The PDK used here is IHP SG13G2 with a modified .lib file: the timing, capacitance and power values were changed, while the .lef, .gds and wire RC files are unchanged. All results below are for the modified .lib, and differ from what the original PDK gives.

[config.mk]
export PLATFORM = ihp-sg13g2
export DESIGN_NAME = tick_sched
export DESIGN_NICKNAME = d
export VERILOG_FILES = /design/src/rtl/tick_sched.sv
export SDC_FILE = /design/constraint.sdc
export NUM_CORES = 1
export LEC_CHECK = 0
export BUFFER_PORTS_ARGS = -buffer_cell sg13g2_buf_2
export CORE_MARGIN = 35
export CORE_UTILIZATION = 60
export DETAILED_ROUTE_END_ITERATION = 12
export GPL_TIMING_DRIVEN = 0
export LIB_FILES = /design/modified/sg13g2_stdcell_typ_1p20V_25C.lib
export PLACE_DENSITY = 0.88
export SETUP_SLACK_MARGIN = 0.4
export SYNTH_ARGS = -nofsm -noshare
export SYNTH_HDL_FRONTEND = slang
export SYNTH_SLANG_ARGS = --single-unit
export TNS_END_PERCENT = 30
[constraint.sdc]
create_clock -name clk -period 2.8 [get_ports clk]
set_input_delay 0.42 -clock clk [delete_from_list [all_inputs] [get_ports clk]]
set_output_delay 0.42 -clock clk [all_outputs]
set_load 0.01 [all_outputs]
[src/rtl/tick_sched.sv]
// tick_sched: shared time-base scheduler.
// A free-running prescaler produces a base strobe every PRE_DIV clocks. Four
// independent channels divide that strobe by a programmable divisor and each
// emit one-clock periodic ticks while in RUN.
// Optional feature macro: TICK_SCHED_ONESHOT_EN adds a per-channel oneshot
// input; a channel started with oneshot set ticks once and returns to IDLE.
// Control inputs (wr_en, start, stop) are plain level-sampled strobes: there
// is no valid/ready back-pressure; every input is acted on at the edge where
// it is sampled, and busy reflects each channel's FSM state (1 = RUN).
module tick_sched #(
    parameter int PRE_DIV = 50000,
    parameter int DIV_W   = 16
) (
    input  logic             clk,
    input  logic             clr,
    input  logic             en,
    input  logic             wr_en,
    input  logic [1:0]       wr_ch,
    input  logic [DIV_W-1:0] wr_div,
    input  logic [3:0]       start,
    input  logic [3:0]       stop,
`ifdef TICK_SCHED_ONESHOT_EN
    input  logic [3:0]       oneshot,
`endif
    output logic [3:0]       tick,
    output logic [3:0]       busy,
    output logic             cfg_err
);

    localparam int PRE_W = $clog2(PRE_DIV);
    localparam logic [PRE_W-1:0] PRE_LAST = PRE_W'(PRE_DIV - 1);

    typedef enum logic {
        ST_IDLE = 1'b0,
        ST_RUN  = 1'b1
    } ch_state_e;

    logic [PRE_W-1:0] pre_cnt_q, pre_cnt_d;
    logic             strb;
    logic [DIV_W-1:0] div_q [4];
    logic [DIV_W-1:0] div_d [4];
    logic [DIV_W-1:0] cnt_q [4];
    logic [DIV_W-1:0] cnt_d [4];
    ch_state_e        state_q [4];
    ch_state_e        state_d [4];
    logic [3:0]       tick_q, tick_d;
    logic             cfg_err_q, cfg_err_d;
`ifdef TICK_SCHED_ONESHOT_EN
    logic [3:0]       oneshot_q, oneshot_d;
`endif

    // Prescaler: counts enabled clocks, strobe on the last count of each lap
    always_comb begin
        pre_cnt_d = pre_cnt_q;
        if (en) begin
            pre_cnt_d = (pre_cnt_q == PRE_LAST) ? '0 : pre_cnt_q + PRE_W'(1);
        end
        strb = en && (pre_cnt_q == PRE_LAST);
    end

    // Divisor file: a same-cycle write is visible to start/reload decisions
    always_comb begin
        for (int i = 0; i < 4; i++) begin
            div_d[i] = (wr_en && (wr_ch == 2'(i))) ? wr_div : div_q[i];
        end
    end

    // Channel FSMs: next state, count, tick and configuration error
    always_comb begin
        tick_d    = '0;
        cfg_err_d = 1'b0;
`ifdef TICK_SCHED_ONESHOT_EN
        oneshot_d = oneshot_q;
`endif
        for (int i = 0; i < 4; i++) begin
            state_d[i] = state_q[i];
            cnt_d[i]   = cnt_q[i];
            if (state_q[i] == ST_IDLE) begin
                if (start[i]) begin
                    if (div_d[i] == '0) begin
                        // Refused: nothing to count down from
                        cfg_err_d = 1'b1;
                    end else if (!stop[i]) begin
                        state_d[i] = ST_RUN;
                        cnt_d[i]   = div_d[i] - DIV_W'(1);
`ifdef TICK_SCHED_ONESHOT_EN
                        oneshot_d[i] = oneshot[i];
`endif
                    end
                end
            end else begin
                if (stop[i]) begin
                    // Stop beats both a same-cycle start and an expiry
                    state_d[i] = ST_IDLE;
                    cnt_d[i]   = '0;
                end else if (strb) begin
                    if (cnt_q[i] != '0) begin
                        cnt_d[i] = cnt_q[i] - DIV_W'(1);
                    end else begin
                        tick_d[i] = 1'b1;
`ifdef TICK_SCHED_ONESHOT_EN
                        if ((div_d[i] == '0) || oneshot_q[i]) begin
`else
                        if (div_d[i] == '0) begin
`endif
                            // Divisor cleared (or single shot): retire after this tick
                            state_d[i] = ST_IDLE;
                            cnt_d[i]   = '0;
                        end else begin
                            cnt_d[i] = div_d[i] - DIV_W'(1);
                        end
                    end
                end
            end
        end
    end

    // State registers with synchronous clear
    always_ff @(posedge clk) begin
        if (clr) begin
            pre_cnt_q <= '0;
            tick_q    <= '0;
            cfg_err_q <= 1'b0;
`ifdef TICK_SCHED_ONESHOT_EN
            oneshot_q <= '0;
`endif
            for (int i = 0; i < 4; i++) begin
                div_q[i]   <= '0;
                cnt_q[i]   <= '0;
                state_q[i] <= ST_IDLE;
            end
        end else begin
            pre_cnt_q <= pre_cnt_d;
            tick_q    <= tick_d;
            cfg_err_q <= cfg_err_d;
`ifdef TICK_SCHED_ONESHOT_EN
            oneshot_q <= oneshot_d;
`endif
            for (int i = 0; i < 4; i++) begin
                div_q[i]   <= div_d[i];
                cnt_q[i]   <= cnt_d[i];
                state_q[i] <= state_d[i];
            end
        end
    end

    // Outputs: busy mirrors the per-channel FSM state
    always_comb begin
        for (int i = 0; i < 4; i++) begin
            busy[i] = (state_q[i] == ST_RUN);
        end
        tick    = tick_q;
        cfg_err = cfg_err_q;
    end

endmodule

[ihp-sg13g2_excerpts/config.mk]
# From ihp-sg13g2/config.mk (excerpt)
# The design's config.mk overrides what is set with ?=.
export DONT_USE_CELLS += \
sg13g2_lgcp_1 \
sg13g2_sighold \
sg13g2_slgcp_1 \
sg13g2_dfrbp_2
export CORE_MARGIN ?= 17.5
export PLACE_DENSITY ?= 0.65
export MIN_ROUTING_LAYER    ?= Metal2
export MAX_ROUTING_LAYER    ?= Metal5
[ihp-sg13g2_excerpts/tech.lef]
# From ihp-sg13g2/lef/sg13g2_tech.lef (excerpt)
LAYER Metal1
  TYPE ROUTING ;
  DIRECTION HORIZONTAL ;
  PITCH 0.42 ;
  WIDTH 0.16 ;
END Metal1
LAYER Metal2
  TYPE ROUTING ;
  DIRECTION VERTICAL ;
  PITCH 0.48 ;
  WIDTH 0.20 ;
END Metal2
LAYER Metal3
  TYPE ROUTING ;
  DIRECTION HORIZONTAL ;
  PITCH 0.42 ;
  WIDTH 0.20 ;
END Metal3
LAYER Metal4
  TYPE ROUTING ;
  DIRECTION VERTICAL ;
  PITCH 0.48 ;
  WIDTH 0.20 ;
END Metal4
LAYER Metal5
  TYPE ROUTING ;
  DIRECTION HORIZONTAL ;
  PITCH 0.42 ;
  WIDTH 0.20 ;
END Metal5
# From ihp-sg13g2/lef/sg13g2_stdcell.lef (excerpt)
SITE CoreSite
  CLASS CORE ;
  SIZE 0.48 BY 3.78 ;
END CoreSite
[ihp-sg13g2_excerpts/setRC.tcl]
# From ihp-sg13g2/setRC.tcl (excerpt)
# kohm/um and pF/um, for estimates until the routed wires are extracted.
set_layer_rc -layer Metal2 -resistance 2.53519E-03 -capacitance 1.69121E-04
set_layer_rc -layer Metal3 -resistance 1.54329E-03 -capacitance 1.82832E-04
set_layer_rc -layer Metal4 -resistance 6.31424E-04 -capacitance 1.66454E-04
set_layer_rc -layer Metal5 -resistance 6.84051E-04 -capacitance 8.57431E-05
set_wire_rc -signal -resistance 2.07259E-03 -capacitance 1.73072E-04
set_wire_rc -clock -resistance 2.48603E-03 -capacitance 1.44812E-04
[ihp-sg13g2_excerpts/modified/cells.lib]
/* Modified .lib (not the original IHP SG13G2 values) */
/* Excerpt of the modified library that the flow read. It holds, for a selection of cell families,
   the type with the most instances after synthesis of the first run. It also covers part of the
   worst setup path after layout of the first run. Delay tables are given for some arcs of that
   path, cut to the rows and columns near its slews and loads. Of an arc's conditions, only those
   that set its delay on the path are kept. The other tables are samples, cut to their first index
   points. Other cells, attributes and tables are omitted. */
/* /design/modified/sg13g2_stdcell_typ_1p20V_25C.lib (modified) */
library (sg13g2_stdcell_typ_1p20V_25C) {
  delay_model : table_lookup;
  capacitive_load_unit (1,pf);
  leakage_power_unit : "1pW";
  time_unit : "1ns";
  voltage_unit : "1V";
  input_threshold_pct_fall : 50;
  input_threshold_pct_rise : 50;
  nom_voltage : 1.2;
  output_threshold_pct_fall : 50;
  output_threshold_pct_rise : 50;
  slew_lower_threshold_pct_fall : 20;
  slew_lower_threshold_pct_rise : 20;
  slew_upper_threshold_pct_fall : 80;
  slew_upper_threshold_pct_rise : 80;
  power_lut_template (POWER_7x7ds1) {
    variable_1 : input_transition_time;
    variable_2 : total_output_net_capacitance;
  }
  lu_table_template (TIMING_DELAY_7x7ds1) {
    variable_1 : input_net_transition;
    variable_2 : total_output_net_capacitance;
  }
  power_lut_template (passive_POWER_7x1ds1) {
    variable_1 : input_transition_time;
  }
  cell (sg13g2_a21oi_1) {
    area : 9.072;
    cell_leakage_power : 146.531;
    pin (Y) {
      direction : "output";
      function : "!((A1*A2)+B1)";
      max_capacitance : 0.3;
    }
    pin (A1) {
      direction : "input";
      capacitance : 0.0037674;
      rise_capacitance : 0.0037324;
      fall_capacitance : 0.0038024;
    }
    pin (A2) {
      direction : "input";
      capacitance : 0.00381186;
      rise_capacitance : 0.00386977;
      fall_capacitance : 0.00375395;
    }
    pin (B1) {
      direction : "input";
      capacitance : 0.00359786;
      rise_capacitance : 0.003686;
      fall_capacitance : 0.00350974;
    }
  }
  cell (sg13g2_a221oi_1) {
    area : 14.5152;
    pin (Y) {
      direction : "output";
      function : "!((A1*A2)+(B1*B2)+C1)";
      max_capacitance : 0.3;
      timing () {
        related_pin : "A1";
        timing_sense : negative_unate;
        timing_type : combinational;
        when : "(A2 * B1 * !B2 * !C1)";
        cell_rise (TIMING_DELAY_7x7ds1) {
          index_1 ("0.0186, 0.0966");
          index_2 ("0.001, 0.0234, 0.039");
          values ( \
            "0.120673, 0.347305, 0.502761", \
            "0.152705, 0.381714, 0.537556" \
          );
        }
      }
    }
    pin (A1) {
      direction : "input";
      capacitance : 0.00370819;
      rise_capacitance : 0.00367656;
      fall_capacitance : 0.00373981;
    }
    pin (A2) {
      direction : "input";
      capacitance : 0.00375309;
      rise_capacitance : 0.00381345;
      fall_capacitance : 0.00369274;
    }
    pin (B1) {
      direction : "input";
      capacitance : 0.00365566;
      rise_capacitance : 0.00364526;
      fall_capacitance : 0.00366606;
    }
    pin (B2) {
      direction : "input";
      capacitance : 0.00377574;
      rise_capacitance : 0.00385656;
      fall_capacitance : 0.00369493;
    }
    pin (C1) {
      direction : "input";
      capacitance : 0.00356988;
      rise_capacitance : 0.00366671;
      fall_capacitance : 0.00347304;
    }
  }
  cell (sg13g2_and2_1) {
    area : 9.072;
    cell_leakage_power : 161.004;
    pin (X) {
      direction : "output";
      function : "(A*B)";
      max_capacitance : 0.3;
      timing () {
        related_pin : "A";
        timing_sense : positive_unate;
        timing_type : combinational;
        cell_rise (TIMING_DELAY_7x7ds1) {
          index_1 ("0.0186, 0.0966");
          index_2 ("0.001, 0.0234");
          values ( \
            "0.0576788, 0.117521", \
            "0.0856839, 0.146373" \
          );
        }
      }
    }
    pin (A) {
      direction : "input";
      capacitance : 0.00320363;
      rise_capacitance : 0.00320591;
      fall_capacitance : 0.00320133;
    }
    pin (B) {
      direction : "input";
      capacitance : 0.00319551;
      rise_capacitance : 0.00326277;
      fall_capacitance : 0.00312825;
    }
  }
  cell (sg13g2_buf_1) {
    area : 7.2576;
    cell_leakage_power : 108.111;
    pin (X) {
      direction : "output";
      function : "A";
      max_capacitance : 0.3;
    }
    pin (A) {
      direction : "input";
      capacitance : 0.00264817;
      rise_capacitance : 0.00268249;
      fall_capacitance : 0.00261384;
    }
  }
  cell (sg13g2_buf_4) {
    area : 14.5152;
    pin (X) {
      direction : "output";
      function : "A";
      max_capacitance : 1.2;
      timing () {
        related_pin : "A";
        timing_sense : positive_unate;
        timing_type : combinational;
        cell_rise (TIMING_DELAY_7x7ds1) {
          index_1 ("0.0186, 0.0966, 0.174, 0.3294");
          index_2 ("0.001, 0.0936");
          values ( \
            "0.0644851, 0.13329", \
            "0.102431, 0.172312", \
            "0.129283, 0.201414", \
            "0.169275, 0.246289" \
          );
        }
      }
    }
    pin (A) {
      direction : "input";
      capacitance : 0.00433152;
      rise_capacitance : 0.00451526;
      fall_capacitance : 0.00414778;
    }
  }
  cell (sg13g2_dfrbpq_1) {
    area : 48.9888;
    cell_leakage_power : 827.036;
    pin (Q) {
      direction : "output";
      function : "IQ";
      max_capacitance : 0.3;
      timing () {
        related_pin : "CLK";
        timing_sense : non_unate;
        timing_type : rising_edge;
        cell_rise (TIMING_DELAY_7x7ds1) {
          index_1 ("0.0186, 0.0966, 0.174");
          index_2 ("0.001, 0.0234, 0.039");
          values ( \
            "0.2204, 0.312394, 0.37347", \
            "0.273375, 0.36618, 0.427419", \
            "0.309568, 0.402202, 0.463426" \
          );
        }
      }
    }
    pin (CLK) {
      direction : "input";
      capacitance : 0.00393295;
      rise_capacitance : 0.00421648;
      fall_capacitance : 0.00360216;
      internal_power () {
        rise_power (passive_POWER_7x1ds1) {
          index_1 ("0.0186, 0.0966");
          values ( \
            "0.00773276, 0.00746235" \
          );
        }
      }
    }
    pin (D) {
      direction : "input";
      capacitance : 0.00201586;
      rise_capacitance : 0.00200153;
      fall_capacitance : 0.0020302;
    }
    pin (RESET_B) {
      direction : "input";
      capacitance : 0.00722306;
      rise_capacitance : 0.00723716;
      fall_capacitance : 0.0072113;
    }
    ff (IQ,IQN) {
      clear : "RESET_B'";
      clocked_on : "CLK";
      next_state : "D";
    }
  }
  cell (sg13g2_inv_1) {
    area : 5.4432;
    cell_leakage_power : 69.3035;
    pin (Y) {
      direction : "output";
      function : "!(A)";
      max_capacitance : 0.3;
      timing () {
        related_pin : "A";
        timing_sense : negative_unate;
        timing_type : combinational;
        cell_rise (TIMING_DELAY_7x7ds1) {
          index_1 ("0.0186, 0.0966, 0.174");
          index_2 ("0.001, 0.0234");
          values ( \
            "0.0302301, 0.124798", \
            "0.0585551, 0.187247", \
            "0.0727052, 0.236714" \
          );
        }
      }
    }
    pin (A) {
      direction : "input";
      capacitance : 0.00395708;
      rise_capacitance : 0.0040285;
      fall_capacitance : 0.00388568;
    }
  }
  cell (sg13g2_mux2_1) {
    area : 18.144;
    cell_leakage_power : 423.703;
    pin (X) {
      direction : "output";
      function : "(!S*A0)+(S*A1)";
      max_capacitance : 0.3;
      timing () {
        related_pin : "A0";
        timing_sense : positive_unate;
        timing_type : combinational;
        cell_rise (TIMING_DELAY_7x7ds1) {
          index_1 ("0.0186, 0.0966, 0.174");
          index_2 ("0.001, 0.0234, 0.039");
          values ( \
            "0.0676534, 0.128128, 0.16614", \
            "0.0980647, 0.158824, 0.196918", \
            "0.118759, 0.180283, 0.2185" \
          );
        }
      }
    }
    pin (A0) {
      direction : "input";
      capacitance : 0.00261372;
      rise_capacitance : 0.00265363;
      fall_capacitance : 0.0025738;
    }
    pin (A1) {
      direction : "input";
      capacitance : 0.00271153;
      rise_capacitance : 0.00275129;
      fall_capacitance : 0.00267178;
    }
    pin (S) {
      direction : "input";
      capacitance : 0.00474729;
      rise_capacitance : 0.00479079;
      fall_capacitance : 0.00470379;
    }
  }
  cell (sg13g2_nand2_1) {
    area : 7.2576;
    cell_leakage_power : 131.618;
    pin (Y) {
      direction : "output";
      function : "!(A*B)";
      max_capacitance : 0.3;
      internal_power () {
        related_pin : "B";
        rise_power (POWER_7x7ds1) {
          index_1 ("0.0186, 0.0966");
          index_2 ("0.001, 0.0234");
          values ( \
            "0.00140025, 0.00150616", \
            "0.00129074, 0.00140844" \
          );
        }
      }
    }
    pin (A) {
      direction : "input";
      capacitance : 0.00308795;
      rise_capacitance : 0.00313257;
      fall_capacitance : 0.00304332;
    }
    pin (B) {
      direction : "input";
      capacitance : 0.00318659;
      rise_capacitance : 0.00331275;
      fall_capacitance : 0.00306041;
    }
  }
  cell (sg13g2_nand4_1) {
    area : 10.8864;
    pin (Y) {
      direction : "output";
      function : "!(A*B*C*D)";
      max_capacitance : 0.3;
      timing () {
        related_pin : "D";
        timing_sense : negative_unate;
        timing_type : combinational;
        cell_rise (TIMING_DELAY_7x7ds1) {
          index_1 ("0.0966, 0.174");
          index_2 ("0.001, 0.0234, 0.039");
          values ( \
            "0.0736606, 0.156913, 0.205531", \
            "0.0954361, 0.196643, 0.249505" \
          );
        }
      }
    }
    pin (A) {
      direction : "input";
      capacitance : 0.003072;
      rise_capacitance : 0.00310564;
      fall_capacitance : 0.00303835;
    }
    pin (B) {
      direction : "input";
      capacitance : 0.00322106;
      rise_capacitance : 0.00332447;
      fall_capacitance : 0.00311765;
    }
    pin (C) {
      direction : "input";
      capacitance : 0.0032411;
      rise_capacitance : 0.00335811;
      fall_capacitance : 0.0031241;
    }
    pin (D) {
      direction : "input";
      capacitance : 0.00320929;
      rise_capacitance : 0.00333976;
      fall_capacitance : 0.00307884;
    }
  }
  cell (sg13g2_nor2_1) {
    area : 7.2576;
    cell_leakage_power : 107.801;
    pin (Y) {
      direction : "output";
      function : "!(A+B)";
      max_capacitance : 0.3;
    }
    pin (A) {
      direction : "input";
      capacitance : 0.00304068;
      rise_capacitance : 0.00301218;
      fall_capacitance : 0.00306918;
    }
    pin (B) {
      direction : "input";
      capacitance : 0.00291906;
      rise_capacitance : 0.00299277;
      fall_capacitance : 0.00284534;
    }
  }
  cell (sg13g2_nor2_2) {
    area : 10.8864;
    pin (Y) {
      direction : "output";
      function : "!(A+B)";
      max_capacitance : 0.3;
      timing () {
        related_pin : "A";
        timing_sense : negative_unate;
        timing_type : combinational;
        cell_fall (TIMING_DELAY_7x7ds1) {
          index_1 ("0.0186, 0.0966, 0.174");
          index_2 ("0.001, 0.0234, 0.039");
          values ( \
            "0.0210439, 0.045227, 0.0608678", \
            "0.043512, 0.0818497, 0.101184", \
            "0.0561491, 0.106611, 0.130904" \
          );
        }
      }
    }
    pin (A) {
      direction : "input";
      capacitance : 0.00580332;
      rise_capacitance : 0.0057576;
      fall_capacitance : 0.00584904;
    }
    pin (B) {
      direction : "input";
      capacitance : 0.00560432;
      rise_capacitance : 0.00575112;
      fall_capacitance : 0.00545751;
    }
  }
  cell (sg13g2_o21ai_1) {
    area : 9.072;
    cell_leakage_power : 220.354;
    pin (Y) {
      direction : "output";
      function : "!((A1+A2)*B1)";
      max_capacitance : 0.3;
      timing () {
        related_pin : "A2";
        timing_sense : negative_unate;
        timing_type : combinational;
        cell_fall (TIMING_DELAY_7x7ds1) {
          index_1 ("0.0186, 0.0966, 0.174");
          index_2 ("0.001, 0.0234");
          values ( \
            "0.0440411, 0.149714", \
            "0.0700735, 0.18899", \
            "0.0843039, 0.22137" \
          );
        }
      }
      internal_power () {
        related_pin : "B1";
        rise_power (POWER_7x7ds1) {
          index_1 ("0.0186, 0.0966, 0.174");
          index_2 ("0.001, 0.0234");
          values ( \
            "0.00132913, 0.00173218", \
            "0.00120876, 0.00154695", \
            "0.00132513, 0.00143342" \
          );
        }
      }
    }
    pin (A1) {
      direction : "input";
      capacitance : 0.00354013;
      rise_capacitance : 0.00363739;
      fall_capacitance : 0.00344287;
    }
    pin (A2) {
      direction : "input";
      capacitance : 0.00350763;
      rise_capacitance : 0.00370392;
      fall_capacitance : 0.00331134;
    }
    pin (B1) {
      direction : "input";
      capacitance : 0.00337011;
      rise_capacitance : 0.0034646;
      fall_capacitance : 0.00327562;
    }
  }
  cell (sg13g2_or2_1) {
    area : 9.072;
    cell_leakage_power : 94.2139;
    pin (X) {
      direction : "output";
      function : "(A+B)";
      max_capacitance : 0.3;
    }
    pin (A) {
      direction : "input";
      capacitance : 0.00271563;
      rise_capacitance : 0.00270523;
      fall_capacitance : 0.00272601;
    }
    pin (B) {
      direction : "input";
      capacitance : 0.00252683;
      rise_capacitance : 0.00258386;
      fall_capacitance : 0.0024698;
    }
  }
  cell (sg13g2_or4_1) {
    area : 14.5152;
    pin (X) {
      direction : "output";
      function : "(A+B+C+D)";
      max_capacitance : 0.3;
      timing () {
        related_pin : "B";
        timing_sense : positive_unate;
        timing_type : combinational;
        cell_fall (TIMING_DELAY_7x7ds1) {
          index_1 ("0.0186, 0.0966");
          index_2 ("0.001, 0.0234");
          values ( \
            "0.244789, 0.362148", \
            "0.280599, 0.39817" \
          );
        }
      }
    }
    pin (A) {
      direction : "input";
      capacitance : 0.00284664;
      rise_capacitance : 0.00286112;
      fall_capacitance : 0.00283215;
    }
    pin (B) {
      direction : "input";
      capacitance : 0.00274687;
      rise_capacitance : 0.00278548;
      fall_capacitance : 0.00270827;
    }
    pin (C) {
      direction : "input";
      capacitance : 0.00271083;
      rise_capacitance : 0.00276691;
      fall_capacitance : 0.00265476;
    }
    pin (D) {
      direction : "input";
      capacitance : 0.00262052;
      rise_capacitance : 0.00273523;
      fall_capacitance : 0.00250581;
    }
  }
  cell (sg13g2_tiehi) {
    area : 7.2576;
    cell_leakage_power : 88.8411;
    pin (L_HI) {
      direction : "output";
      function : "1";
    }
  }
  cell (sg13g2_xnor2_1) {
    area : 14.5152;
    cell_leakage_power : 159.709;
    pin (Y) {
      direction : "output";
      function : "!(A^B)";
      max_capacitance : 0.3;
      timing () {
        related_pin : "A";
        timing_sense : non_unate;
        timing_type : combinational;
        cell_rise (TIMING_DELAY_7x7ds1) {
          index_1 ("0.0186, 0.0966, 0.174");
          index_2 ("0.001, 0.0234");
          values ( \
            "0.0549401, 0.188279", \
            "0.0827572, 0.220769", \
            "0.100038, 0.248831" \
          );
        }
      }
    }
    pin (A) {
      direction : "input";
      capacitance : 0.00697102;
      rise_capacitance : 0.00701218;
      fall_capacitance : 0.00692986;
    }
    pin (B) {
      direction : "input";
      capacitance : 0.0063095;
      rise_capacitance : 0.00633592;
      fall_capacitance : 0.00628309;
    }
  }
}
The following results are with the modified .lib, not the original.
Use of the excerpt's cells after synthesis of the first run
Instances and area: nand2_1 (number 154, area 1117.7 sq um); dfrbpq_1 (number 153, area 7495.3 sq um); o21ai_1 (number 141, area 1279.2 sq um); a21oi_1 (number 115, area 1043.3 sq um); nor2_1 (number 100, area 725.8 sq um); buf_1 (number 86, area 624.2 sq um); inv_1 (number 47, area 255.8 sq um); and2_1 (number 39, area 353.8 sq um); xnor2_1 (number 36, area 522.5 sq um); mux2_1 (number 27, area 489.9 sq um); nand4_1 (number 20, area 217.7 sq um); or2_1 (number 19, area 172.4 sq um); buf_4 (number 14, area 203.2 sq um); or4_1 (number 14, area 203.2 sq um); a221oi_1 (number 11, area 159.7 sq um); nor2_2 (number 1, area 10.9 sq um); tiehi (number 1, area 7.3 sq um); types not in the excerpt (19) (number 380, area 4125.8 sq um); total (number 1358, area 19007.5 sq um).

Cell delays on the worst setup path of the routed design of the first run
Loads are pin plus wire capacitance. Wire resistance can move a delay away from a plain table lookup.

Path type: in2reg. Input arrival: 0.4200 ns.

Arcs: buf_16 (pins A -> X, transitions fall -> fall, input wire delay 0.0005 ns, input transition 0.0009 ns, output load 0.0274 pF, arc delay 0.0540 ns); buf_4 (pins A -> X, transitions fall -> fall, input wire delay 0.0003 ns, input transition 0.0186 ns, output load 0.0597 pF, arc delay 0.0928 ns); or4_1 (pins B -> X, transitions fall -> fall, input wire delay 0.0013 ns, input transition 0.0542 ns, output load 0.0053 pF, arc delay 0.2839 ns); buf_4 (pins A -> X, transitions fall -> fall, input wire delay 0.0000 ns, input transition 0.0650 ns, output load 0.0319 pF, arc delay 0.0964 ns); or4_1 (pins B -> X, transitions fall -> fall, input wire delay 0.0009 ns, input transition 0.0355 ns, output load 0.0159 pF, arc delay 0.3302 ns); buf_4 (pins A -> X, transitions fall -> fall, input wire delay 0.0004 ns, input transition 0.1137 ns, output load 0.0246 pF, arc delay 0.1109 ns); a221oi_1 (pins A1 -> Y, transitions fall -> rise, input wire delay 0.0003 ns, input transition 0.0322 ns, output load 0.0080 pF, arc delay 0.1975 ns); buf_4 (pins A -> X, transitions rise -> rise, input wire delay 0.0001 ns, input transition 0.1869 ns, output load 0.0106 pF, arc delay 0.1401 ns); buf_4 (pins A -> X, transitions rise -> rise, input wire delay 0.0001 ns, input transition 0.0328 ns, output load 0.0406 pF, arc delay 0.1007 ns); o21ai_1 (pins A2 -> Y, transitions rise -> fall, input wire delay 0.0005 ns, input transition 0.0506 ns, output load 0.0120 pF, arc delay 0.1094 ns); nand4_1 (pins D -> Y, transitions fall -> rise, input wire delay 0.0001 ns, input transition 0.1159 ns, output load 0.0176 pF, arc delay 0.1441 ns); buf_8 (pins A -> X, transitions rise -> rise, input wire delay 0.0001 ns, input transition 0.1394 ns, output load 0.0123 pF, arc delay 0.1018 ns); buf_2 (pins A -> X, transitions rise -> rise, input wire delay 0.0002 ns, input transition 0.0234 ns, output load 0.0417 pF, arc delay 0.1096 ns); nor2_2 (pins A -> Y, transitions rise -> fall, input wire delay 0.0003 ns, input transition 0.0852 ns, output load 0.0075 pF, arc delay 0.0507 ns); or3_1 (pins A -> X, transitions fall -> fall, input wire delay 0.0001 ns, input transition 0.0345 ns, output load 0.0023 pF, arc delay 0.1929 ns).

Data arrival time: 2.5402 ns. Data required time: 2.9877 ns. Slack: 0.4475 ns.

The following results are with the modified .lib, not the original.
==> results.yml, run 1 <==
outcome:
  outcome: "finished with violations"
  violations: "max-fanout violations"
global_route:
  grt_overflow: 0
  grt_antenna_before_repair: 0
  grt_pass1_vias: 10450
  grtUsageTotal: 0.09876
  grt_max_degree: 17
  grt_first_pass_wirelength_mm: 71.63
detailed_routing:
  metal4_wirelength_mm: 5.845
  vias_per_cell: 6.747
  wl_metal2_mm: 22.13
  routedWlPerCell_um: 28.17
  drtIter0Drc: 989
  wl_metal3_mm: 19.10
  first_pass_iters: 7
  num_vias: 11290
  drc: 0
  ant_nets: 0
  drt-total-wl_mm: 47.15
logic_synthesis:
  syn-cell-area_mm2: 0.01901
  synth.avg_cell_area_um2: 14.00
  synthDistinctLibCells: 36
  synth_top_area_share: 0.3943
  synth_commonest_cells: "nand2_1 (154), dfrbpq_1 (153), o21ai_1 (141)"
  yosys_warnings: 1
  seq_area_frac_synth: 0.3943
  synth_flop_cell: "dfrbpq_1"
  post-synth-top-count-cell: "nand2_1"
  ys_ff_latch: 153
  syn_inst: 1358
  yosys.area.top_type: "dfrbpq_1"
  synth.area.top_cells: "dfrbpq_1 (39%), o21ai_1 (6.7%), nand2_1 (5.9%), a21oi_1 (5.5%), nor2_1 (3.8%)"
power:
  power_density_mw_per_mm2: 262.1
  sequentialPowerShare: 0.388
  p_sw_mw: 1.787
  ir_worst_vdd_mv: 5.118
  cellLeakagePower_nw: 948.5
  intPower_mw: 4.127
  pwr-share-clk: 0.413
  switching_share: 0.3022
  pwr-share-comb: 0.200
critical_path:
  crit_chain: "buf_16, buf_4, or4_1, buf_4, or4_1, buf_4, a221oi_1, buf_4, buf_4, o21ai_1, nand4_1, buf_8, buf_2, nor2_2, or3_1"
  cp_data_required_time_ns: 2.99
  crit_path_frequent_cell: "buf_4"
  critPathMaxStageDelay_ns: 0.33
  cp_max_fo: 8
  critical_path_buf_inv_count: 8
  reg2regPathDepth: 11
  crit_cells: 15
  crit_path_top_delay_cell: "or4_1"
  arrival_ns: 2.54
  cpLargestDelayFamily: "simple AND/OR/NAND/NOR gates"
  crit_type: "in -> reg"
  end_kind: "flop"
  startpoint_type: "input port"
clocking:
  numClockSinks: 153
  cts_buffers: 49
  cts-root-buf: "buf_8"
  cts_tree: "done"
  path_clk_slew_ns: 0.03
  postCtsHoldBufs: 0
  clock_latency_ns: 0.36
  clockBufferDepth: 3
  ctsHtreeMaxLevel: 5
flow_run:
  maxCapViolations: 0
sta:
  setup_viol: 0
  hold_viol_final: 0
  worst_slack_ns: 0.4475
  fin_skew_ns: 0.005588
  tightest_slew_ns: 0.4846
  worst_hold_slack_ns: 0.2348
  drv_fanout: 1
  max_slew_margin: 0.8067
  period_share: 0.8402
  fin_crit_ns: 2.352
  rsz0062_at_grt: "no"
  clock.fmax_ghz: 0.4251
  final_max_slew_viol_count: 0
place:
  place.gp.congestion: 0.4854
  pre_cts_ws_ns: -0.2845
  detailed_place_hpwl_mm: 35.61
  io_buffers: 25
layout:
  area_growth_pct: 18.72
  final_layout_size_suffix_gt1_frac: 0.08065
  fillerInstances: 1401
  antenna_cells: 0
  nets: 1699
floorplan:
  taps: 0
  fp-row-count: 46
  core_area_mm2: 0.03088
  dieHeight_um: 248.0
  die-area_mm2: 0.06150
  initial_core_util: 0.6156
  pin_count: 39
  die_w_um: 248.0
worst_hold_path:
  hp-class: "in -> reg"
  min_path_cells: 2
power groups by stage:
stage	Clock, mW	Sequential [mW]	Combinational [mW]
floorplan	0	2.28	0.836
global placement	0	2.30	1.05
detailed placement	0	2.31	1.12
CTS	2.44	2.29	1.13
global route	2.54	2.30	1.28
finish	2.44	2.29	1.18
metal layers:
metal	vias to the layer above	global-route usage	part of all wire
Metal1	5336	-	-
Metal5	-	0	0.0016
Metal4	15	0.01394	0.12
Metal3	827	0.1445	0.41
Metal2	5116	0.2487	0.47
cell type report:
cell class	instances	area (µm²)	share of cell area
Clock inverter	7	38.10	0.001688
Multi-Input combinational cell	1036	10200	0.4518
Tie cell	153	1110	0.04920
Buffer	121	1109	0.04912
Sequential cell	153	7495	0.3321
Timing Repair Buffer	108	860.0	0.03811
Clock buffer	49	1504	0.06665
Inverter	47	255.8	0.01134
placed cells by master (no fill, tap or decap), drive strengths merged:
master  Yosys  final
nand2b     41     41
xor2       25     25
or2        19     19
tiehi       1    153
o21ai     141    141
a22oi      53     53
a221oi     11     11
and3        9      9
a21oi     118    118
nand3b     14     14
and4        5      5
nor4       40     40
inv        47     54
nand2     155    155
nor3       59     59
and2       39     39
mux2       27     27
or3        16     16
nand3      51     51
or4        14     14
a21o       17     17
nand4      20     20
dfrbpq    153    153
buf       121    278
nor2      101    101
xnor2      36     36
nor2b      25     25
through the flow:
stage / util / setup TNS (ns) / total power, mW / std cells / cell area [µm²]
global placement: 0.6586 / 0 / 3.354 / 1535 / 20340
detailed placement: 0.6760 / -2.109 / 3.424 / 1609 / 20880
CTS: 0.7268 / 0 / 5.863 / 1667 / 22440
floorplan: - / 0 / 3.118 / 1510 / 20110
finish: 0.7308 / 0 / 5.915 / 1674 / 22570
global route: 0.7308 / 0 / 6.123 / 1674 / 22570
kinds of logic (layout without fill, tap and decap cells):
family	after synthesis	after routing	synth area share
flops	153	153	0.3943
compound gates	340	340	0.1745
buf+inv	168	332	0.07159
xor+xnor	61	61	0.04658
simple gates	608	608	0.2868
other cells	1	153	0.0003818
mux	27	27	0.02577
flip-flops by register name, summed over array words and instances, names as in the netlist:
name       cells
cnt_q         64
div_q         64
pre_cnt_q     16
state_q        4
tick           4
cfg_err        1
worst reg2reg max path, delay by kind of cell, from the launching register on:
| kind | cells | stage delay (ns) |
|---|---|---|
| DFF | 1 | 0.29 |
| and+or+nand+nor | 2 | 0.48 |
| AOI/OAI and AO/OA | 4 | 0.63 |
| buffers and inverters | 5 | 0.66 |
final timing paths:
check | slack (ns) | startpoint | endpoint
setup / recovery | 0.45 | wr_div[4] | cnt_q[1][7]$_SDFFE_PP0P_
hold / removal | 0.23 | stop[0] | state_q[0]$_SDFF_PP0_
setup reg to reg | 0.56 | div_q[2][1]$_SDFF_PP0_ | cnt_q[2][11]$_SDFFE_PP0P_
hold reg to reg | 0.43 | cnt_q[2][3]$_SDFFE_PP0P_ | cnt_q[2][3]$_SDFFE_PP0P_
repair_timing:
| action | CTS | global route |
|---|---|---|
| setup buffers | 2 | 7 |
| pin swaps | 2 | 8 |
| gates resized for setup | 5 | 15 |
| endpoints found under the setup margin | 28 | 40 |
Note: power is estimated with default switching activity, not from simulation.
==> run 2, diff against run 1 <==
==> constraint.sdc (replaced) <==
create_clock -name clk -period 2.25 [get_ports clk]
set_input_delay 0.3375 -clock clk [delete_from_list [all_inputs] [get_ports clk]]
set_output_delay 0.3375 -clock clk [all_outputs]
set_load 0.01 [all_outputs]
The following results are with the modified .lib, not the original.
==> results.yml, run 2 (synthesis results as in run 1) <==
layout:
  antenna_cells: 0
  area_growth_pct: 26.11
  finish.utilization: 0.7763
  final_layout_size_suffix_gt1_frac: 0.1257
  layout_commonest_cell: "buf_1"
  largest_registers: "cnt_q: 64 flops, div_q: 64 flops, pre_cnt_q: 16 flops"
  multi_input_area_mm2: 0.01037
  nets: 1791
  fillerInstances: 1229
  final_cell_mix: "buf_1 (214), tiehi (153), nand2_1 (149)"
  seq_area_mm2: 0.007535
critical_path:
  crit_chain: "or4_1, buf_4, nor4_2, a22oi_1, buf_2, buf_8, buf_1, nor2_2, o21ai_1, buf_2, buf_2, buf_2, a22oi_1, o21ai_1"
  end_kind: "flop"
  cp_data_required_time_ns: 2.43
  critPathMaxStageDelay_ns: 0.29
  arrival_ns: 2.16
  cpLargestDelayFamily: "buffers and inverters"
  startpoint_type: "flop"
  cp_max_fo: 8
  crit_type: "reg -> reg"
  critical_path_buf_inv_count: 7
  crit_path_top_delay_cell: "or4_1"
  crit_path_frequent_cell: "buf_2"
sta:
  hold_viol_final: 0
  period_share: 0.8814
  tightest_slew_ns: 0.5256
  fin_skew_ns: 0.008631
  tns_ns: 0
  final_max_slew_viol_count: 0
  fin_crit_ns: 1.983
  clock.fmax_ghz: 0.5042
  setup_viol: 0
  max_slew_margin: 0.7904
  rsz0062_at_grt: "yes"
  drv_fanout: 1
power:
  power_density_mw_per_mm2: 316.1
  ir_worst_vdd_mv: 12.31
  power_mw: 7.577
  cellLeakagePower_nw: 869.4
detailed_routing:
  num_vias: 12000
  vias_per_cell: 6.797
  routedWlPerCell_um: 29.05
  ant_nets: 0
  drtIter0Drc: 1240
  drt-total-wl_mm: 51.29
  first_pass_iters: 5
  drc: 0
floorplan:
  pin_count: 39
  core_area_mm2: 0.03088
  taps: 0
  initial_core_util: 0.6156
  die_w_um: 248.0
  die-area_mm2: 0.06150
  dieHeight_um: 248.0
  fp-row-count: 46
flow_run:
  maxCapViolations: 0
outcome:
  outcome: "finished with violations"
  violations: "max-fanout violations"
clocking:
  clock_latency_ns: 0.36
  cts_tree: "done"
  numClockSinks: 153
  cts-root-buf: "buf_8"
  clockBufferDepth: 3
  path_clk_slew_ns: 0.03
  cts_buffers: 49
  ctsHtreeMaxLevel: 5
global_route:
  grt_overflow: 0
  grt_max_degree: 17
  grtUsageTotal: 0.1050
  grt_pass1_vias: 11050
  grt_antenna_before_repair: 0
  grt_first_pass_wirelength_mm: 76.18
worst_hold_path:
  hp-class: "in -> reg"
place:
  io_buffers: 25
  detailed_place_hpwl_mm: 35.22
  place.gp.congestion: 0.4926
==> run 2: repair_timing <==
item	in CTS	in global routing
resized for setup	98	40
setup buffers	65	36
hold buffers	0	0
pin swaps	45	46
setup endpoints to repair	85	81
==> run 2: layer usage <==
layer   vias to the layer above  GRT usage  wire [µm]
Metal5                        -          0        164
Metal4                       33    0.01623       6485
Metal3                      945     0.1526      20690
Metal2                     5513     0.2644      23960
Metal1                     5512          -          -
==> run 2: final cells by class <==
class	instances	share of cell area
clock buffer	49	0.06274
tie	153	0.04632
buffer	121	0.05464
multi-input combinational	1036	0.4325
timing repair buffer	200	0.07689
clock inverter	7	0.001589
sequential	153	0.3143
inverter	47	0.01097
==> run 2: final timing paths <==
path,from,endpoint,slack [ns],cells past startpoint
min reg2reg,cnt_q[2][10]$_SDFFE_PP0P_,cnt_q[2][10]$_SDFFE_PP0P_,0.42,2
max reg2reg,div_q[3][1]$_SDFF_PP0_,cnt_q[3][6]$_SDFFE_PP0P_,0.27,14
max,div_q[3][1]$_SDFF_PP0_,cnt_q[3][6]$_SDFFE_PP0P_,0.27,14
min,stop[0],state_q[0]$_SDFF_PP0_,0.16,2
==> run 2: report_power, final <==
group | internal [mW] | switching [mW]
Combinational | 0.611 | 1.05
Sequential | 2.75 | 0.109
Clock | 1.89 | 1.16
==> run 2: metrics by stage <==
stage	cell area (µm²)	hold WS [ns]	worst slack (ns)	instances
global route	23970	0.1378	0.1953	1766
detailed placement	20970	0.4063	-0.5386	1609
finish	23970	0.1593	0.2668	1766
floorplan	20210	0.3804	0.2191	1510
CTS	23530	0.1336	0.2865	1730
global placement	20430	0.4078	-0.1743	1535
==> run 3, diff against run 2 <==
--- a/config.mk
+++ b/config.mk
@@ -12,8 +12,7 @@
 export GPL_TIMING_DRIVEN = 0
 export LIB_FILES = /design/modified/sg13g2_stdcell_typ_1p20V_25C.lib
 export PLACE_DENSITY = 0.88
-export SETUP_SLACK_MARGIN = 0.4
 export SYNTH_ARGS = -nofsm -noshare
 export SYNTH_HDL_FRONTEND = slang
 export SYNTH_SLANG_ARGS = --single-unit
-export TNS_END_PERCENT = 30
+export TNS_END_PERCENT = 5
The following results are with the modified .lib, not the original.
==> results.yml, run 3 (synthesis results as in run 1) <==
detailed_routing:
  metal4_wirelength_mm: 6.228
  wl_metal3_mm: 19.42
  drc: 0
  drtIter0Drc: 1048
  num_vias: 11500
  ant_nets: 0
  vias_per_cell: 6.797
  wl_metal2_mm: 22.14
  drt-total-wl_mm: 47.96
  first_pass_iters: 5
  routedWlPerCell_um: 28.34
critical_path:
  crit_type: "in -> reg"
  crit_path_top_delay_cell: "or4_1"
  startpoint: "wr_div[0]"
  reg2regPathDepth: 9
  crit_chain: "buf_4, or3_1, buf_4, buf_2, or4_1, buf_2, a221oi_1, buf_2, buf_1, a22oi_1, buf_2, buf_1, a21oi_1, o21ai_1"
  end_kind: "flop"
  crit_end: "cnt_q[2][10]$_SDFFE_PP0P_"
  cp_max_fo: 8
  cp_data_required_time_ns: 2.43
  r2r-end: "cnt_q[2][10]$_SDFFE_PP0P_"
  regToRegSetupSlack_ns: 0.03
  crit-reg2reg-launch: "cnt_q[2][0]$_SDFFE_PP0P_"
  arrival_ns: 2.45
  startpoint_type: "input port"
  critPathMaxStageDelay_ns: 0.31
  crit_path_frequent_cell: "buf_2"
global_route:
  grtUsageTotal: 0.09899
  grt_overflow: 0
  grt_first_pass_wirelength_mm: 71.70
  grt_max_degree: 17
  grt_antenna_before_repair: 0
  grt_pass1_vias: 10470
power:
  p_sw_mw: 2.234
  power_density_mw_per_mm2: 323.9
  pwr-share-comb: 0.202
  ir_worst_vdd_mv: 7.667
  cellLeakagePower_nw: 937.7
  intPower_mw: 5.145
  pwr-share-clk: 0.411
  sequentialPowerShare: 0.387
  switching_share: 0.3028
sta:
  period_share: 1.009
  worst_slack_ns: -0.02104
  worst_hold_slack_ns: 0.1479
  max_slew_margin: 0.8005
  fin_crit_ns: 2.271
  fin_skew_ns: 0.006352
  tightest_slew_ns: 0.5002
  drv_fanout: 1
  hold_viol_final: 0
  final_max_slew_viol_count: 0
  rsz0062_at_grt: "yes"
  clock.fmax_ghz: 0.4403
  setup_viol: 6
worst_hold_path:
  min_path_cells: 2
  hp-class: "in -> reg"
  hold_path_startpoint: "stop[0]"
layout:
  layout_commonest_cell: "buf_1"
  finalInstanceArea_mm2: 0.02278
  area_growth_pct: 19.85
  antenna_cells: 0
  largest_registers: "cnt_q: 64 flops, div_q: 64 flops, pre_cnt_q: 16 flops"
  nets: 1717
  fillerInstances: 1369
  final_cell_mix: "buf_1 (167), dfrbpq_1 (153), tiehi (153)"
  final_layout_size_suffix_gt1_frac: 0.08924
  final_cells: 1692
clocking:
  numClockSinks: 153
  ctsHtreeMaxLevel: 5
  cts_tree: "done"
  clock_latency_ns: 0.36
  cts_buffers: 49
  clockBufferDepth: 3
  postCtsHoldBufs: 0
  path_clk_slew_ns: 0.03
  cts-root-buf: "buf_8"
place:
  pre_cts_ws_ns: -0.7520
  place.gp.congestion: 0.4854
  detailed_place_hpwl_mm: 35.61
  io_buffers: 25
  placed_cell_area_mm2: 0.02088
  dp_cells: 1609
floorplan:
  dieHeight_um: 248.0
  taps: 0
  die_w_um: 248.0
  fp-row-count: 46
  initial_core_util: 0.6156
  die-area_mm2: 0.06150
  core_area_mm2: 0.03088
  pin_count: 39
outcome:
  outcome: "finished with violations"
  violations: "max-fanout violations, negative setup slack"
flow_run:
  maxCapViolations: 0
-- run 3: cell types whose count changed in the layout (fill, tap and decap cells not counted), sizes merged --
| cell | change |
|---|---|
| buf | -74 |
-- run 3: what timing repair did --
action,CTS,global route
setup buffers,4,23
endpoints found under the setup margin,45,47
pin swaps,8,14
resized for setup,14,21
-- run 3: power groups by stage --
stage / Combinational (mW) / Sequential, mW / Clock (mW)
floorplan: 1.04 / 2.84 / 0
global placement: 1.31 / 2.86 / 0
detailed placement: 1.39 / 2.87 / 0
CTS: 1.42 / 2.85 / 3.04
global route: 1.61 / 2.87 / 3.16
finish: 1.49 / 2.86 / 3.03
-- run 3: final cells by class --
type | count | area, µm² | share of cell area
repair buffers | 126 | 1012 | 0.04444
flip-flops and latches | 153 | 7495 | 0.3290
multi-input cells | 1036 | 10260 | 0.4502
clock buffers | 49 | 1504 | 0.06602
plain buffers | 121 | 1110 | 0.04874
clock inverters | 7 | 38.10 | 0.001672
tie cells | 153 | 1110 | 0.04874
inverters | 47 | 255.8 | 0.01123
-- run 3: metrics by stage --
stage / setup TNS, ns / util / total power [mW]
CTS: 0 / 0.7287 / 7.301
detailed placement: -23.01 / 0.6760 / 4.260
global placement: -3.460 / 0.6586 / 4.174
finish: -0.04866 / 0.7378 / 7.380
global route: -0.5250 / 0.7378 / 7.639
floorplan: 0 / - / 3.880
-- run 3: how the worst min path moves through the flow --
stage	endpoint	slack [ns]
global route	state_q[0]$_SDFF_PP0_	0.13
global placement	cnt_q[2][6]$_SDFFE_PP0P_	0.41
detailed placement	cnt_q[2][6]$_SDFFE_PP0P_	0.42
CTS	state_q[0]$_SDFF_PP0_	0.12
finish	state_q[0]$_SDFF_PP0_	0.15
floorplan	cnt_q[2][10]$_SDFFE_PP0P_	0.38
-- run 3: critical path, delay by kind of cell --
family          cells  cell delay (ns)
compound gates      4             0.62
buf+inv             8             0.92
simple gates        2             0.55
-- run 3: routing by layer --
metal,vias to the layer above,global-route usage,part of all wire
Metal4,25,0.01512,0.13
Metal1,5368,-,-
Metal5,-,0,0.0037
Metal3,910,0.1443,0.40
Metal2,5198,0.2489,0.46
